## config.mk

```make
export PLATFORM = asap7
export DESIGN_NAME = gonso_sequencer
export DESIGN_NICKNAME = d
export VERILOG_FILES = /design/src/rtl/gonso_pkg.sv /design/src/rtl/gonso_prescaler.sv /design/src/rtl/gonso_sequencer.sv
export SDC_FILE = /design/constraint.sdc
export NUM_CORES = 1
export LEC_CHECK = 0
export ABC_AREA = 1
export BUFFER_PORTS_ARGS = -buffer_cell BUFx4_ASAP7_75t_R
export CAP_MARGIN = 30
export CORE_ASPECT_RATIO = 1.75
export CORE_MARGIN = 1
export CORE_UTILIZATION = 55
export CORNER = BC
export CTS_CLUSTER_DIAMETER = 50
export DETAILED_ROUTE_END_ITERATION = 10
export PLACE_DENSITY_LB_ADDON = 0.25
export REMOVE_ABC_BUFFERS = 1
export SLEW_MARGIN = 20
export SYNTH_ARGS = -nofsm -noshare
export SYNTH_HDL_FRONTEND = slang
export SYNTH_SLANG_ARGS = --single-unit
```

## constraint.sdc

```tcl
# times in ps, capacitances in fF
create_clock -name clk -period 630 [get_ports clk]
set_input_delay 63 -clock clk [delete_from_list [all_inputs] [get_ports clk]]
set_output_delay 63 -clock clk [all_outputs]
set_load 2 [all_outputs]
```

## src/rtl/gonso_pkg.sv

```systemverilog
// Shared types for the gonso sequencer: top-level FSM states and bit-phase encoding.
package gonso_pkg;

  typedef enum logic [2:0] {
    ST_IDLE,
    ST_FETCH,
    ST_WAIT,
    ST_SHIFT,
    ST_NEXT
  } state_t;

  typedef enum logic [1:0] {
    PH_HIGH,
    PH_DATA,
    PH_LOW
  } phase_t;

  // Line level (before polarity) for a given phase of the current bit.
  function automatic logic phase_level(input phase_t ph, input logic data_bit);
    logic lvl;
    case (ph)
      PH_HIGH: lvl = 1'b1;
      PH_DATA: lvl = data_bit;
      default: lvl = 1'b0;
    endcase
    return lvl;
  endfunction

endpackage

```

## src/rtl/gonso_prescaler.sv

```systemverilog
// Phase-length prescaler: ticks once every prescale+1 clocks while clear is low.
module gonso_prescaler #(
  parameter int unsigned PSIZE = 32
) (
  input  logic             clk,
  input  logic             rst_n,
  input  logic             clear,
  input  logic [PSIZE-1:0] prescale,
  output logic             tick
);

  logic [PSIZE-1:0] cnt;

  assign tick = !clear && (cnt == prescale);

  always_ff @(posedge clk or negedge rst_n) begin
    if (!rst_n) begin
      cnt <= '0;
    end else if (clear || tick) begin
      cnt <= '0;
    end else begin
      cnt <= cnt + PSIZE'(1);
    end
  end

endmodule

```

## src/rtl/gonso_sequencer.sv

```systemverilog
// Reads bytes from SRAM port 1 and serialises them MSB-first as a 3-phase
// (high / data / low) single-wire waveform on dout.
module gonso_sequencer
  import gonso_pkg::*;
#(
  parameter int unsigned ASIZE = 32,
  parameter int unsigned PSIZE = 32
) (
  input  logic             clk,
  input  logic             rst_n,
  input  logic             controller_en,
  input  logic [PSIZE-1:0] prescale,
  input  logic             polarity,
  input  logic [3:0]       w_count,
  input  logic [ASIZE-1:0] w_first,
  input  logic [ASIZE-1:0] w_last,
  input  logic             start,
  output logic             progress,
  output logic             cs_n,
  output logic [ASIZE-1:0] addr,
  input  logic [7:0]       rdata,
  output logic             dout
);

  state_t     state;
  phase_t     phase;
  phase_t     phase_nx;
  logic [2:0] bit_idx;
  logic [2:0] bit_nx;
  logic [7:0] shreg;
  logic [3:0] passes;
  logic       level;
  logic       tick;
  logic       byte_done;

  gonso_prescaler #(.PSIZE(PSIZE)) u_prescaler (
    .clk      (clk),
    .rst_n    (rst_n),
    .clear    (state != ST_SHIFT),
    .prescale (prescale),
    .tick     (tick)
  );

  // The level is registered; polarity is applied on the output so the reset
  // value follows polarity without an input-dependent async reset.
  assign dout = level ^ polarity;

  always_comb begin
    phase_nx  = phase;
    bit_nx    = bit_idx;
    byte_done = 1'b0;
    if (tick) begin
      case (phase)
        PH_HIGH: phase_nx = PH_DATA;
        PH_DATA: phase_nx = PH_LOW;
        default: begin
          if (bit_idx != 3'd0) begin
            bit_nx   = 3'(bit_idx - 3'd1);
            phase_nx = PH_HIGH;
          end else begin
            byte_done = 1'b1;
          end
        end
      endcase
    end
  end

  always_ff @(posedge clk or negedge rst_n) begin
    if (!rst_n) begin
      state    <= ST_IDLE;
      phase    <= PH_HIGH;
      bit_idx  <= '0;
      shreg    <= '0;
      passes   <= '0;
      level    <= 1'b0;
      progress <= 1'b0;
      cs_n     <= 1'b1;
      addr     <= '0;
    end else if (state != ST_IDLE && !controller_en) begin
      state    <= ST_IDLE;
      progress <= 1'b0;
      cs_n     <= 1'b1;
      level    <= 1'b0;
    end else begin
      case (state)
        ST_IDLE: begin
          level <= 1'b0;
          cs_n  <= 1'b1;
          if (start && controller_en) begin
            passes   <= (w_count == 4'd0) ? 4'd1 : w_count;
            addr     <= w_first;
            progress <= 1'b1;
            cs_n     <= 1'b0;
            state    <= ST_FETCH;
          end
        end
        ST_FETCH: begin
          cs_n  <= 1'b1;
          state <= ST_WAIT;
        end
        ST_WAIT: begin
          shreg   <= rdata;
          bit_idx <= 3'd7;
          phase   <= PH_HIGH;
          level   <= 1'b1;
          state   <= ST_SHIFT;
        end
        ST_SHIFT: begin
          phase   <= phase_nx;
          bit_idx <= bit_nx;
          if (byte_done) begin
            level <= 1'b0;
            state <= ST_NEXT;
          end else begin
            level <= phase_level(phase_nx, shreg[bit_nx]);
          end
        end
        ST_NEXT: begin
          if (addr != w_last) begin
            addr  <= addr + ASIZE'(1);
            cs_n  <= 1'b0;
            state <= ST_FETCH;
          end else if (passes > 4'd1) begin
            passes <= passes - 4'd1;
            addr   <= w_first;
            cs_n   <= 1'b0;
            state  <= ST_FETCH;
          end else begin
            progress <= 1'b0;
            state    <= ST_IDLE;
          end
        end
        default: state <= ST_IDLE;
      endcase
    end
  end

endmodule

```

## asap7_excerpts/config.mk

```make
# Excerpt of asap7/config.mk
# A value set with ?= is a default, which the design's own settings replace.
export DONT_USE_CELLS          = *x1p*_ASAP7* *xp*_ASAP7*
export DONT_USE_CELLS          += SDF* ICG*
export MIN_ROUTING_LAYER       ?= M2
export MIN_CLK_ROUTING_LAYER   ?= M4
export MAX_ROUTING_LAYER       ?= M7
```

## asap7_excerpts/tech.lef

```lef
# Excerpt of asap7/lef/asap7_tech_1x_201209.lef
LAYER M1
  TYPE ROUTING ;
  DIRECTION VERTICAL ;
  PITCH 0.036 ;
  WIDTH 0.018 ;
END M1
LAYER M2
  TYPE ROUTING ;
  DIRECTION HORIZONTAL ;
  WIDTH 0.018 ;
  PITCH 0.045 0.036 ;
END M2
LAYER M3
  TYPE ROUTING ;
  DIRECTION VERTICAL ;
  PITCH 0.036 ;
  WIDTH 0.018 ;
END M3
LAYER M4
  TYPE ROUTING ;
  DIRECTION HORIZONTAL ;
  PITCH 0.048 ;
  WIDTH 0.024 ;
END M4
LAYER M5
  TYPE ROUTING ;
  DIRECTION VERTICAL ;
  PITCH 0.048 ;
  WIDTH 0.024 ;
END M5
LAYER M6
  TYPE ROUTING ;
  DIRECTION HORIZONTAL ;
  PITCH 0.064 ;
  WIDTH 0.032 ;
END M6
LAYER M7
  TYPE ROUTING ;
  DIRECTION VERTICAL ;
  PITCH 0.064 ;
  WIDTH 0.032 ;
  TYPE ROUTING ;
  DIRECTION VERTICAL ;
END M7
# Excerpt of asap7/lef/asap7sc7p5t_28_R_1x_220121a.lef
SITE asap7sc7p5t
  CLASS CORE ;
  SIZE 0.054 BY 0.270 ;
END asap7sc7p5t
```

## asap7_excerpts/setRC.tcl

```tcl
# Excerpt of asap7/setRC.tcl
# kohm/um and fF/um, for estimates until the routed wires are extracted.
set_layer_rc -layer M2 -resistance 4.62311E-02 -capacitance 1.84542E-01
set_layer_rc -layer M3 -resistance 3.63251E-02 -capacitance 1.53955E-01
set_layer_rc -layer M4 -resistance 2.03083E-02 -capacitance 1.89434E-01
set_layer_rc -layer M5 -resistance 1.93005E-02 -capacitance 1.71593E-01
set_layer_rc -layer M6 -resistance 1.18619E-02 -capacitance 1.76146E-01
set_layer_rc -layer M7 -resistance 1.25311E-02 -capacitance 1.47030E-01
set_wire_rc -signal -resistance 3.23151E-02 -capacitance 1.73323E-01
set_wire_rc -clock -resistance 5.13971E-02 -capacitance 1.44549E-01
```

## asap7_excerpts/cells.lib

```liberty
/* Excerpt of the cell library that the flow read, with its values unchanged. It holds, for a
   selection of cell families, the type with the most total area after synthesis of the first run.
   Some cells of the worst setup path after layout of the first run are included. Delay tables are
   given for some arcs of that path, cut to the rows and columns near its slews and loads. Further
   tables are examples, with their first few index points only. All files have the units and
   conditions of the first. Everything else is left out. */
/* asap7/lib/NLDM/asap7sc7p5t_AO_RVT_FF_nldm_211120.lib.gz */
library (asap7sc7p5t_AO_RVT_FF_nldm_211120) {
  delay_model : table_lookup;
  capacitive_load_unit (1,ff);
  leakage_power_unit : "1pW";
  time_unit : "1ps";
  voltage_unit : "1V";
  nom_temperature : 0;
  nom_voltage : 0.77;
  operating_conditions (PVT_0P77V_0C) {
    process : 1;
    temperature : 0;
    voltage : 0.77;
  }
  lu_table_template (delay_template_7x7_x1) {
    variable_1 : input_net_transition;
    variable_2 : total_output_net_capacitance;
  }
  cell (AO21x2_ASAP7_75t_R) {
    area : 0.10206;
    pin (Y) {
      direction : output;
      function : "(A1 * A2) + (B)";
      timing () {
        related_pin : "A2";
        timing_sense : positive_unate;
        timing_type : combinational;
        cell_fall (delay_template_7x7_x1) {
          index_1 ("5, 10, 20");
          index_2 ("1.44, 2.88, 5.76");
          values ( \
            "16.7343, 19.2061, 23.3113", \
            "18.0613, 20.5338, 24.6547", \
            "21.1075, 23.5467, 27.6445" \
          );
        }
      }
    }
    pin (A1) {
      direction : input;
      capacitance : 0.619635;
      rise_capacitance : 0.619635;
      fall_capacitance : 0.612907;
    }
    pin (A2) {
      direction : input;
      capacitance : 0.635558;
      rise_capacitance : 0.635482;
      fall_capacitance : 0.635558;
    }
    pin (B) {
      direction : input;
      capacitance : 0.635811;
      rise_capacitance : 0.628616;
      fall_capacitance : 0.635811;
    }
  }
}
/* asap7/lib/NLDM/asap7sc7p5t_INVBUF_RVT_FF_nldm_220122.lib.gz */
library (asap7sc7p5t_INVBUF_RVT_FF_nldm_211120) {
  lu_table_template (delay_template_7x7_x1) {
    variable_1 : input_net_transition;
    variable_2 : total_output_net_capacitance;
  }
  cell (INVx2_ASAP7_75t_R) {
    area : 0.05832;
    pin (Y) {
      direction : output;
      function : "!A";
      timing () {
        related_pin : "A";
        timing_sense : negative_unate;
        timing_type : combinational;
        cell_rise (delay_template_7x7_x1) {
          index_1 ("20, 40, 80");
          index_2 ("1.44, 2.88");
          values ( \
            "8.25895, 11.2629", \
            "10.978, 14.9511", \
            "14.7425, 20.1642" \
          );
        }
      }
    }
    pin (A) {
      direction : input;
      capacitance : 1.32045;
      rise_capacitance : 1.31949;
      fall_capacitance : 1.32045;
    }
  }
}
/* asap7/lib/NLDM/asap7sc7p5t_OA_RVT_FF_nldm_211120.lib.gz */
library (asap7sc7p5t_OA_RVT_FF_nldm_211120) {
  lu_table_template (delay_template_7x7_x1) {
    variable_1 : input_net_transition;
    variable_2 : total_output_net_capacitance;
  }
  cell (OA21x2_ASAP7_75t_R) {
    area : 0.10206;
    pin (Y) {
      direction : output;
      function : "(A1 * B) + (A2 * B)";
      timing () {
        related_pin : "A2";
        timing_sense : positive_unate;
        timing_type : combinational;
        cell_fall (delay_template_7x7_x1) {
          index_1 ("80, 160, 320");
          index_2 ("1.44, 2.88, 5.76");
          values ( \
            "32.7493, 35.4234, 39.6951", \
            "42.1868, 45.1017, 49.6483", \
            "55.9443, 59.1944, 64.178" \
          );
        }
      }
    }
    pin (A1) {
      direction : input;
      capacitance : 0.618357;
      rise_capacitance : 0.61012;
      fall_capacitance : 0.618357;
    }
    pin (A2) {
      direction : input;
      capacitance : 0.64849;
      rise_capacitance : 0.64849;
      fall_capacitance : 0.648421;
    }
    pin (B) {
      direction : input;
      capacitance : 0.636321;
      rise_capacitance : 0.636321;
      fall_capacitance : 0.629252;
    }
  }
}
/* asap7/lib/NLDM/asap7sc7p5t_SIMPLE_RVT_FF_nldm_211120.lib.gz */
library (asap7sc7p5t_SIMPLE_RVT_FF_nldm_250407) {
  lu_table_template (delay_template_7x7) {
    variable_1 : input_net_transition;
    variable_2 : total_output_net_capacitance;
  }
  cell (AND2x2_ASAP7_75t_R) {
    area : 0.08748;
    pin (Y) {
      direction : output;
      function : "(A * B)";
      timing () {
        related_pin : "A";
        timing_sense : positive_unate;
        timing_type : combinational;
        cell_rise (delay_template_7x7) {
          index_1 ("10, 20");
          index_2 ("1.44, 2.88");
          values ( \
            "15.6383, 18.1461", \
            "17.3846, 19.9057" \
          );
        }
      }
    }
    pin (A) {
      direction : input;
      capacitance : 0.565527;
      rise_capacitance : 0.565527;
      fall_capacitance : 0.554236;
    }
    pin (B) {
      direction : input;
      capacitance : 0.577011;
      rise_capacitance : 0.576139;
      fall_capacitance : 0.577011;
    }
  }
  cell (NAND2x1_ASAP7_75t_R) {
    area : 0.08748;
    cell_leakage_power : 73.0228;
    leakage_power () {
      value : 73.0228;
    }
    pin (Y) {
      direction : output;
      function : "(!A) + (!B)";
      timing () {
        related_pin : "B";
        timing_sense : negative_unate;
        timing_type : combinational;
        cell_fall (delay_template_7x7) {
          index_1 ("5, 10, 20");
          index_2 ("0.72, 1.44, 2.88");
          values ( \
            "5.07962, 6.60964, 9.56679", \
            "6.2146, 8.04685, 11.0664", \
            "7.52647, 9.95867, 13.8238" \
          );
        }
      }
    }
    pin (A) {
      direction : input;
      capacitance : 1.07898;
      rise_capacitance : 1.07898;
      fall_capacitance : 1.04531;
    }
    pin (B) {
      direction : input;
      capacitance : 1.08055;
      rise_capacitance : 1.07894;
      fall_capacitance : 1.08055;
    }
  }
  cell (XOR2x2_ASAP7_75t_R) {
    area : 0.16038;
    cell_leakage_power : 157.72;
    leakage_power () {
      value : 157.72;
    }
    pin (Y) {
      direction : output;
      function : "(A * !B) + (!A * B)";
    }
    pin (A) {
      direction : input;
      capacitance : 0.995826;
      rise_capacitance : 0.918719;
      fall_capacitance : 0.995826;
    }
    pin (B) {
      direction : input;
      capacitance : 1.08174;
      rise_capacitance : 1.08174;
      fall_capacitance : 1.0752;
    }
  }
}
/* asap7/lib/NLDM/asap7sc7p5t_SEQ_RVT_FF_nldm_220123.lib */
library (asap7sc7p5t_SEQ_RVT_FF_nldm_220123) {
  lu_table_template (delay_template_7x7) {
    variable_1 : input_net_transition;
    variable_2 : total_output_net_capacitance;
  }
  power_lut_template (passive_power_template_7x1) {
    variable_1 : input_transition_time;
  }
  cell (DFFASRHQNx1_ASAP7_75t_R) {
    area : 0.37908;
    leakage_power () {
      value : 190.671;
    }
    pin (QN) {
      direction : output;
      function : "IQN";
      timing () {
        related_pin : "CLK";
        timing_sense : non_unate;
        timing_type : rising_edge;
        cell_fall (delay_template_7x7) {
          index_1 ("10, 20, 40");
          index_2 ("5.76, 11.52, 23.04");
          values ( \
            "57.9249, 73.4601, 101.169", \
            "60.73, 76.2625, 103.966", \
            "64.8754, 80.4174, 108.155" \
          );
        }
      }
    }
    pin (CLK) {
      direction : input;
      capacitance : 0.503152;
      rise_capacitance : 0.503152;
      fall_capacitance : 0.502958;
      internal_power () {
        when : "(!D * !RESETN * !SETN * !QN)";
        rise_power (passive_power_template_7x1) {
          index_1 ("5, 10, 20");
          values ( \
            "0.3345, 0.32966, 0.324972" \
          );
        }
      }
    }
    pin (D) {
      direction : input;
      capacitance : 0.623429;
      rise_capacitance : 0.623429;
      fall_capacitance : 0.620511;
    }
    pin (RESETN) {
      direction : input;
      capacitance : 0.802909;
      rise_capacitance : 0.802909;
      fall_capacitance : 0.800303;
    }
    pin (SETN) {
      direction : input;
      capacitance : 1.16446;
      rise_capacitance : 1.16211;
      fall_capacitance : 1.16446;
    }
    ff (IQN,IQNN) {
      clear : "!SETN";
      clocked_on : "CLK";
      next_state : "!D";
      preset : "!RESETN";
    }
  }
}
```

# --- Use of the excerpt's cells after synthesis of the first run ---
synth_cell_usage:
  columns: ["cell", "count", "total_area_um2"]
  rows:
  - ["DFFASRHQNx1", 87, 32.980]
  - ["XOR2x2", 60, 9.623]
  - ["NAND2x1", 78, 6.823]
  - ["AND2x2", 34, 2.974]
  - ["OA21x2", 27, 2.756]
  - ["AO21x2", 3, 0.306]
  - ["INVx2", 5, 0.292]
  - ["other types (30)", 499, 46.816]
  - ["total", 793, 102.570]

# --- Slew, load and delay along the final worst setup path of the first run ---
# Loads are pin plus wire capacitance. Wire resistance can move a delay away from a plain table lookup.
layout_path_start:
  path_type: "reg2reg"
  launch_clk_at_ps: 49.1
layout_arcs:
  columns: ["cell", "arc", "edges", "input_wire_delay_ps", "input_slew_ps", "fanout", "output_load_fF", "cell_delay_ps"]
  rows:
  - ["DFFASRHQNx1", "CLK -> QN", "rise -> fall", 0.0, 20.8, 7, 8.04, 66.3]
  - ["INVx2", "A -> Y", "fall -> rise", 0.8, 54.3, 3, 2.52, 15.6]
  - ["AND2x2", "A -> Y", "rise -> rise", 0.2, 19.3, 1, 0.65, 15.9]
  - ["OA21x2", "A1 -> Y", "rise -> rise", 0.0, 6.2, 1, 0.78, 15.0]
  - ["AND3x1", "A -> Y", "rise -> rise", 0.0, 6.7, 1, 1.40, 18.8]
  - ["AND5x1", "B -> Y", "rise -> rise", 0.3, 13.0, 1, 1.14, 29.3]
  - ["NAND2x1", "B -> Y", "rise -> fall", 0.0, 14.4, 2, 2.34, 10.9]
  - ["OAI21x1", "A2 -> Y", "fall -> rise", 0.2, 15.1, 26, 30.50, 83.3]
  - ["INVx2", "A -> Y", "rise -> fall", 4.5, 189.8, 43, 46.48, 101.2]
  - ["OA21x2", "A2 -> Y", "fall -> fall", 19.3, 171.0, 1, 0.73, 41.7]
  - ["AO21x2", "A2 -> Y", "fall -> fall", 0.1, 11.1, 1, 0.81, 17.3]
layout_path_end:
  t_arrival_ps: 489.8
  t_required_ps: 678.5
  path_slack_ps: 188.7

==> results of run 1 <==
power groups by stage:
stage          clock network (mW)  logic (mW)  registers (mW)
2_1_floorplan                   0       0.482           0.339
3_3_place_gp                    0       0.593           0.351
3_5_place_dp                    0       0.602           0.351
4_1_cts                     0.132       0.604           0.346
5_1_grt                     0.138       0.629           0.352
6_report                    0.131       0.606           0.346
worst paths after layout:
check / from / end / depth (start not counted)
min: rdata[4] / shreg[4] / 2
max: addr[25] / addr[25] / 10
min reg2reg: addr[16] / addr[16] / 1
min in group asynchronous: rst_n / addr[2] / 1
max reg2reg: addr[25] / addr[25] / 10
max in group asynchronous: rst_n / cs_n / 1
logic make-up (layout without fill, tap and decap cells):
| group | count (synthesis) | after routing |
|---|---|---|
| other | 1 | 87 |
| AO/OA/AOI/OAI | 194 | 194 |
| AND/OR/NAND/NOR | 295 | 295 |
| flip-flops | 87 | 87 |
| XOR/XNOR | 80 | 80 |
| buffers and inverters | 136 | 272 |
worst max-delay path, delay by kind of cell, from the launching register on:
kind	cells	cell delay, ps
AOI/OAI and AO/OA	4	157
buffers and inverters	2	117
and+or+nand+nor	4	75
DFF	1	66
area by class of cell:
type / instances / share of cell area [%]
multi-input combinational: 569 / 49.99
sequential: 87 / 26.41
timing repair buffer: 149 / 12.29
inverter: 107 / 3.830
tap: 132 / 3.082
tie: 87 / 3.047
clock buffer: 12 / 1.074
clock inverter: 4 / 0.2685
state kept, by name (all words and copies together), names as in the netlist:
signal	flops
addr	32
bit_idx	3
cs_n	1
level	1
passes	4
phase	2
progress	1
shreg	8
state	3
u_prescaler.cnt	32
cells in the final DEF (no fill, tap or decap), types with 2 or more instances in the layout:
master / synthesis / final
OR4x1: 9 / 9
OAI22x1: 21 / 21
NOR2x1: 76 / 76
INVx2: 5 / 5
NOR2x2: 9 / 9
OAI21x1: 49 / 49
AND5x1: 6 / 6
AND2x2: 34 / 34
OR3x1: 2 / 2
NAND2x2: 8 / 8
XOR2x2: 60 / 60
AOI22x1: 8 / 8
BUFx8: 0 / 2
AND2x4: 3 / 3
NAND3x1: 2 / 2
BUFx4: 0 / 156
NOR3x1: 2 / 2
INVx3: 1 / 3
AO21x2: 3 / 3
AO21x1: 56 / 56
DFFASRHQNx1: 87 / 87
XNOR2x2: 20 / 20
OR5x1: 4 / 4
TIEHIx1: 1 / 87
AND3x1: 41 / 41
OR2x2: 4 / 4
AOI21x1: 26 / 26
NAND2x1: 78 / 78
OA21x2: 27 / 27
OA22x2: 3 / 3
INVx1: 101 / 101
AND4x1: 14 / 14
per-layer routing:
| metal | vias up | track usage [%] | share of wire, % |
|---|---|---|---|
| M7 | - | 0 | 0 |
| M6 | 0 | 0 | 0 |
| M5 | 0 | 3.287 | 3.7 |
| M4 | 68 | 2.330 | 8.4 |
| M3 | 372 | 26.32 | 57 |
| M2 | 4149 | 21.15 | 31 |
| M1 | 2944 | - | - |
per-stage QoR:
step           area [um2]  worst slack (ps)  util (%)
3_5_place_dp        123.2             179.5     67.38
2_1_floorplan       104.0             184.7         -
3_3_place_gp        123.0             183.6     67.27
4_1_cts             124.9             191.8     68.30
6_report            124.9             188.7     68.30
5_1_grt             124.9             173.0     68.30
synth_stat cells:
master,number
OA22x2,3
AND4x1,14
AO21x2,3
AND2x2,34
AO21x1,56
AND3x1,41
OR4x1,9
OA211x2,1
BUFx3,5
AND3x2,1
DFFASRHQNx1,87
INVx1,101
OR2x6,1
BUFx2,22
NOR3x1,2
OA21x2,27
OAI21x1,49
NOR2x2,9
INVx3,1
AND5x1,6
BUFx6f,2
AOI21x1,26
TIEHIx1,1
AND2x4,3
XOR2x2,60
NOR2x1,76
OR3x1,2
OR2x2,4
INVx2,5
NAND3x1,2
OR5x1,4
AND3x4,1
NAND2x2,8
OAI22x1,21
AOI22x1,8
XNOR2x2,20
NAND2x1,78
==> metrics.md, run 1 <==
| Metric | Value |
|---|---|
| Crit-path cells | INVx2 > AND2x2 > OA21x2 > AND3x1 > AND5x1 > NAND2x1 > OAI21x1 > INVx2 > OA21x2 > AO21x2 |
| Slew Viols, Final | 0 |
| Warning count from the yosys run | 1 |
| Core footprint | 182.8 um2 |
| Reg clk slew, reported paths | 21 ps |
| Synth top area cells | DFFASRHQNx1, XOR2x2, NAND2x1, NOR2x1, OAI21x1 |
| Power Total | 1.083 mW |
| Synth area leader | DFFASRHQNx1 |
| Final Skew | 4.442 ps |
| Simple-gate portion of the synthesized area | 27.41% |
| WHS | 28.70 ps |
| Seq pwr share | 32.0% |
| Syn Std Cell Area | 102.6 um2 |
| Filler cell count | 1,036 |
| Share of cells above drive strength 1 | 34.09% |
| MaxCap Viol Count | 0 |
| CP max stage delay | 101 ps |
| Min cycle time layout | 441.3 ps |
| Final Instance Count excl. Fillers | 1,147 |
| Root Driver | BUFx4 |
| Endpoints failing hold | 0 |
| Pint | 0.6343 mW |
| CP Max Fanout | 43 |
| RSZ-0062 raised after global routing | false |
| Max Fclk | 2266 MHz |
| Switching Fraction | 41.42% |
| IO Port Bufs | 147 |
| N_diodes | 0 |
| Clock Power Share | 12.1% |
| Max VDD drop | 0.004516 V |
| # setup viols final | 0 |
| Num rows | 66 |
| Switch Pwr | 0.4486 mW |
| TritonCTS clock tree | done |
| Yosys cell types | 37 |
| Tcrit/Tclk final | 70.05% |
| Slew HR | 32.76% |
| Hpwl dp | 1745 um |
| Post-route ant nets | 0 |
| CTS resizes | 0 |
| Final TNS setup | 0 ps |
| Clock Tree Buf Depth | 2 |
| Synth Instances | 793 |
| Flop-to-flop setup slack | 189 ps |
| Final wirelength | 2201 um |
| Worst path required time | 678 ps |
| CTS Sinks | 87 |
| Yosys top cell area share | 32.15% |
| Later-pin clock latency in the skew report | 51 ps |
| Placed cell count | 1,131 |
| FF+latch count, synth | 87 |
| Total Die Area | 247.3 um2 |
| Post-synthesis adder-cell area fraction | 0% |
| Critical Path End Type | flop |
| Startpoint Class | flop |
| Vias in the first global route | 7,468 |
| Compound-Gate Fraction of Synth Area | 20.95% |
| Combinational Power Share | 55.9% |
| Power Density | 8672 nW/um2 |
| Vias/cell | 6.568 |
| CTS buffer count | 9 |
| Iteration-0 DRC Markers | 134 |
| Drt drc | 0 |
| Die height | 20.07 um |
| Sequential Area | 32.98 um2 |
| Initial core utilization | 56.10% |
| Xor/xnor share of the synthesized area | 12.51% |
| Largest net degree at the start of global routing | 88 |
| Critical path class | reg -> reg |
| Gr ovfl total | 0 |
| Critical Path Slowest Stage Cell | INVx2 |
| Hold crit path type | in -> reg |
| Worst Tran Pin Value | 215.2 ps |
| RD Place Congestion | 0.5397 |
| Sequential share of the synthesized area | 32.15% |
| Post-CTS Setup Inserts | 0 |
| Total GRT Usage | 11.07% |
| Drt wl/cell | 1.919 um |
| Status | complete, no violations |
| Htree depth | 3 |
| Wl on M2 | 674 um |
| Area of the multi-input gates | 62.43 um2 |
| Main combinational cell family by area after synthesis | simple AND/OR/NAND/NOR gates |
| Hold buffer count at cts | 0 |
| Nets | 1,123 |
| Area growth from synthesis to layout | 21.75% |
| M4 routed WL | 185 um |
| Via count | 7,533 |
| First-pass GRT wire length | 3535 um |
| # IOs | 148 |
| Die width | 12.32 um |
| DR WL M3 | 1259 um |
| Avg Synthesized Cell Area | 0.1293 um2 |
| 1st-pass router iterations | 4 |
| Static Leak | 69.68 nW |
| Critical Path AT | 490 ps |
No activity file was read; power rests on OpenSTA's default activity.
==> run 2, diff against run 1 <==
--- a/config.mk
+++ b/config.mk
@@ -5,7 +5,7 @@
 export SDC_FILE = /design/constraint.sdc
 export NUM_CORES = 1
 export LEC_CHECK = 0
-export ABC_AREA = 1
+export ABC_AREA = 0
 export BUFFER_PORTS_ARGS = -buffer_cell BUFx4_ASAP7_75t_R
 export CAP_MARGIN = 30
 export CORE_ASPECT_RATIO = 1.75
==> constraint.sdc (replaced) <==
# times in ps, capacitances in fF
create_clock -name clk -period 440 [get_ports clk]
set_input_delay 44 -clock clk [delete_from_list [all_inputs] [get_ports clk]]
set_output_delay 44 -clock clk [all_outputs]
set_load 2 [all_outputs]
==> run 2 against run 1 <==
Net effect:
- die area decreased by 12%
- critical path depth decreased by 1
- design area decreased by 12%
- worst hold slack got worse by 19 ps
- synthesized cell count decreased by 19%
- power increased by 16%
- first-iteration DRC count increased by 24%
- sequential power increased by 42%
- non-clock buffer count unchanged
- via count decreased by 7.5%
- cell count decreased by 14%
- combinational power decreased by 1%
- highest routed layer unchanged
==> metrics.md, run 2 <==
| Metric | Value |
|---|---|
| Status | complete, no violations (unchanged) |
| Pint | 0.7907 mW (was 0.6343 mW) |
| Yosys cell types | 35 (was 37) |
| Total GRT Usage | 11.69% (was 11.07%) |
| Ys async rst share | 100.0% (unchanged) |
| CTS buffer count | 9 (unchanged) |
| Tcrit/Tclk final | 83.17% (was 70.05%) |
| Drt drc | 0 (unchanged) |
| Top delay family on crit path | simple AND/OR/NAND/NOR gates (was compound AO/OA/AOI/OAI gates) |
| First-pass GRT wire length | 3267 um (was 3535 um) |
| Most common cell on crit path | OR4x1 |
| N_diodes | 0 (unchanged) |
| Reg clk slew, reported paths | 20 ps (was 21 ps) |
| Later-pin clock latency in the skew report | 49 ps (was 51 ps) |
| Area after DPL | 108.2 um2 (was 123.2 um2) |
| Synth Instances | 646 (was 793) |
| Most Used Layer, Global Route | M3 (unchanged) |
| Final TNS setup | 0 ps (unchanged) |
| MaxCap Viol Count | 0 (unchanged) |
| Yosys top cell area share | 37.51% (was 32.15%) |
| Final wirelength | 2064 um (was 2201 um) |
| Area growth from synthesis to layout | 24.82% (was 21.75%) |
| GRT M2 Usage | 22.14% (was 21.15%) |
| Final Instance Count excl. Fillers | 989 (was 1,147) |
| Worst Tran Pin Value | 218.7 ps (was 215.2 ps) |
| Avg Synthesized Cell Area | 0.1361 um2 (was 0.1293 um2) |
| Commonest cells after routing, fill and taps aside | BUFx4, DFFASRHQNx1, TIEHIx1 (was BUFx4, INVx1, DFFASRHQNx1, TIEHIx1, NAND2x1) |
| Die height | 18.73 um (was 20.07 um) |
| Drt wl/cell | 2.087 um (was 1.919 um) |
| Largest regs | addr (32), u_prescaler.cnt (32), shreg (8) (unchanged) |
| Warning count from the yosys run | 1 (unchanged) |
| RSZ-0062 raised after global routing | false (unchanged) |
| Endpoints failing hold | 0 (unchanged) |
| Max Fclk | 2733 MHz (was 2266 MHz) |
| Buffers and inverters on the worst path | 0 (was 2) |
| WHS | 9.682 ps (was 28.70 ps) |
| Slew HR | 31.66% (was 32.76%) |
| Core footprint | 156.5 um2 (was 182.8 um2) |
| 1st-pass router iterations | 4 (unchanged) |
| Power Density | 11,480 nW/um2 (was 8672 nW/um2) |
| Placed cell count | 973 (was 1,131) |
| GR Util M4 | 2.816% (was 2.330%) |
| Most common cell in the netlist | DFFASRHQNx1 (was INVx1) |
| Gr ovfl total | 0 (unchanged) |
| Initial core utilization | 56.18% (was 56.10%) |
| CTS resizes | 0 (unchanged) |
| Static Leak | 59.03 nW (was 69.68 nW) |
| Total Die Area | 216.4 um2 (was 247.3 um2) |
| Nets | 975 (was 1,123) |
| CTS Sinks | 87 (unchanged) |
| Critical Path Slowest Stage Cell | DFFASRHQNx1 (was INVx2) |
| Min cycle time layout | 365.9 ps (was 441.3 ps) |
| Synth top area cells | DFFASRHQNx1, XNOR2x2, AO21x1, AND3x1, NAND2x1 (was DFFASRHQNx1, XOR2x2, NAND2x1, NOR2x1, OAI21x1) |
| # IOs | 148 (unchanged) |
| Critical Path End Type | flop (unchanged) |
| Iteration-0 DRC Markers | 166 (was 134) |
| Num rows | 61 (was 66) |
| Final Skew | 3.807 ps (was 4.442 ps) |
| IO Port Bufs | 147 (unchanged) |
| Post-route ant nets | 0 (unchanged) |
| Switching Fraction | 37.25% (was 41.42%) |
| Filler cell count | 868 (was 1,036) |
| Clock Tree Buf Depth | 2 (unchanged) |
| Htree depth | 3 (unchanged) |
| Syn Std Cell Area | 87.93 um2 (was 102.6 um2) |
| Core Util, Final | 70.12% (was 68.30%) |
| Largest net degree at the start of global routing | 88 (unchanged) |
| Worst path required time | 476 ps (was 678 ps) |
| Grt M3 use | 27.70% (was 26.32%) |
| RD Place Congestion | 0.5416 (was 0.5397) |
| Slew Viols, Final | 0 (unchanged) |
| Via count | 6,966 (was 7,533) |
| Critical Path Source | u_prescaler.cnt[0] (was addr[25]) |
| Die width | 11.56 um (was 12.32 um) |
| Critical path class | reg -> reg (unchanged) |
| Hold crit path type | in -> async (was in -> reg) |
| TritonCTS clock tree | done (unchanged) |
| Post-CTS Setup Inserts | 0 (unchanged) |
| Vias in the first global route | 6,779 (was 7,468) |
| # setup viols final | 0 (unchanged) |
| Vias/cell | 7.043 (was 6.568) |
| Main synth FF type | DFFASRHQNx1 (unchanged) |
| Crit-path cells | OR5x1 > OR4x1 > OR4x1 > OR3x1 > OR4x1 > OR3x1 > NOR2x1 > XNOR2x2 > AND2x4 (was INVx2 > AND2x2 > OA21x2 > AND3x1 > AND5x1 > NAND2x1 > OAI21x1 > INVx2 > OA21x2 > AO21x2) |
| Seq pwr share | 38.9% (was 32.0%) |
| Hpwl dp | 1655 um (was 1745 um) |
| Critical R2R Launch | u_prescaler.cnt[0] (was addr[25]) |
| Share of cells above drive strength 1 | 35.99% (was 34.09%) |
| Max VDD drop | 0.004661 V (was 0.004516 V) |
| Startpoint Class | flop (unchanged) |
| Critical Path AT | 402 ps (was 490 ps) |
| Synth top cells by count | DFFASRHQNx1, INVx1, XNOR2x2, AO21x1, AND3x1 (was INVx1, DFFASRHQNx1, NAND2x1, NOR2x1, XOR2x2) |
| Hold buffer count at cts | 0 (unchanged) |
| FF+latch count, synth | 87 (unchanged) |
| Synth area leader | DFFASRHQNx1 (unchanged) |
| Switch Pwr | 0.4693 mW (was 0.4486 mW) |
| CP Max Fanout | 9 (was 43) |
| Combinational Power Share | 47.5% (was 55.9%) |
| Most common cell after layout, fill and taps aside | BUFx4 (unchanged) |
| Root Driver | BUFx4 (unchanged) |
| Fin area | 109.8 um2 (was 124.9 um2) |
| Sequential share of the synthesized area | 37.51% (was 32.15%) |
| Clock Power Share | 13.5% (was 12.1%) |
| CP max stage delay | 59 ps (was 101 ps) |
run 2: cell count changes after synthesis, moves of 20 or more:
| cell | delta |
|---|---|
| OAI21x1 | -27 |
| NOR2x1 | -65 |
| XNOR2x2 | +40 |
| OAI22x1 | -20 |
| AO32x1 | +25 |
| XOR2x2 | -49 |
| INVx1 | -32 |
| OR3x1 | +40 |
| AOI21x1 | -22 |
| NAND2x1 | -31 |
run 2: kinds of logic after synthesis:
| group | after synthesis | share of synthesized area (%) |
|---|---|---|
| simple gates | 229 | 23.81 |
| compound gates | 159 | 19.75 |
| buf+inv | 99 | 5.936 |
| flops | 87 | 37.51 |
| xor+xnor | 71 | 12.95 |
| other cells | 1 | 0.04974 |
run 2: power by group through the flow:
stage	Clock [mW]	Combinational (mW)	Sequential [mW]
2_1_floorplan	0	0.410	0.476
3_3_place_gp	0	0.592	0.495
3_5_place_dp	0	0.598	0.498
4_1_cts	0.173	0.600	0.490
5_1_grt	0.180	0.622	0.498
6_report	0.170	0.599	0.491
run 2: metal layers:
| metal | share of wire, % | wire, um |
|---|---|---|
| M2 | 31 | 641 |
| M3 | 56 | 1147 |
| M4 | 9.0 | 185 |
| M5 | 4.4 | 90 |
| M6 | 0 | 0 |
| M7 | 0 | 0 |
run 2: path summary, 6_finish.rpt:
path	endpoint	slack [ps]	depth (start not counted)
setup / recovery	u_prescaler.cnt[31]	74	9
hold / removal	addr[27]	10	1
setup reg to reg	u_prescaler.cnt[31]	74	9
hold reg to reg	cs_n	47	2
max in group asynchronous	cs_n	355	1
min in group clk	shreg[7]	13	2
run 2: metrics by stage:
step | power (mW) | setup slack (ps)
6_report | 1.260 | 74.06
5_1_grt | 1.300 | 66.11
4_1_cts | 1.263 | 77.17
3_5_place_dp | 1.096 | 80.89
3_3_place_gp | 1.086 | 85.44
2_1_floorplan | 0.8854 | 99.44
run 2: area by class of cell:
type	count	area (um2)	share of cell area, %
Clock buffer	13	1.312	1.196
Tap cell	122	3.558	3.241
Sequential cell	87	32.98	30.05
Clock inverter	3	0.2187	0.1993
Timing Repair Buffer	149	15.18	13.83
Tie cell	87	3.805	3.467
Multi-Input combinational cell	459	49.69	45.27
Inverter	69	3.018	2.750
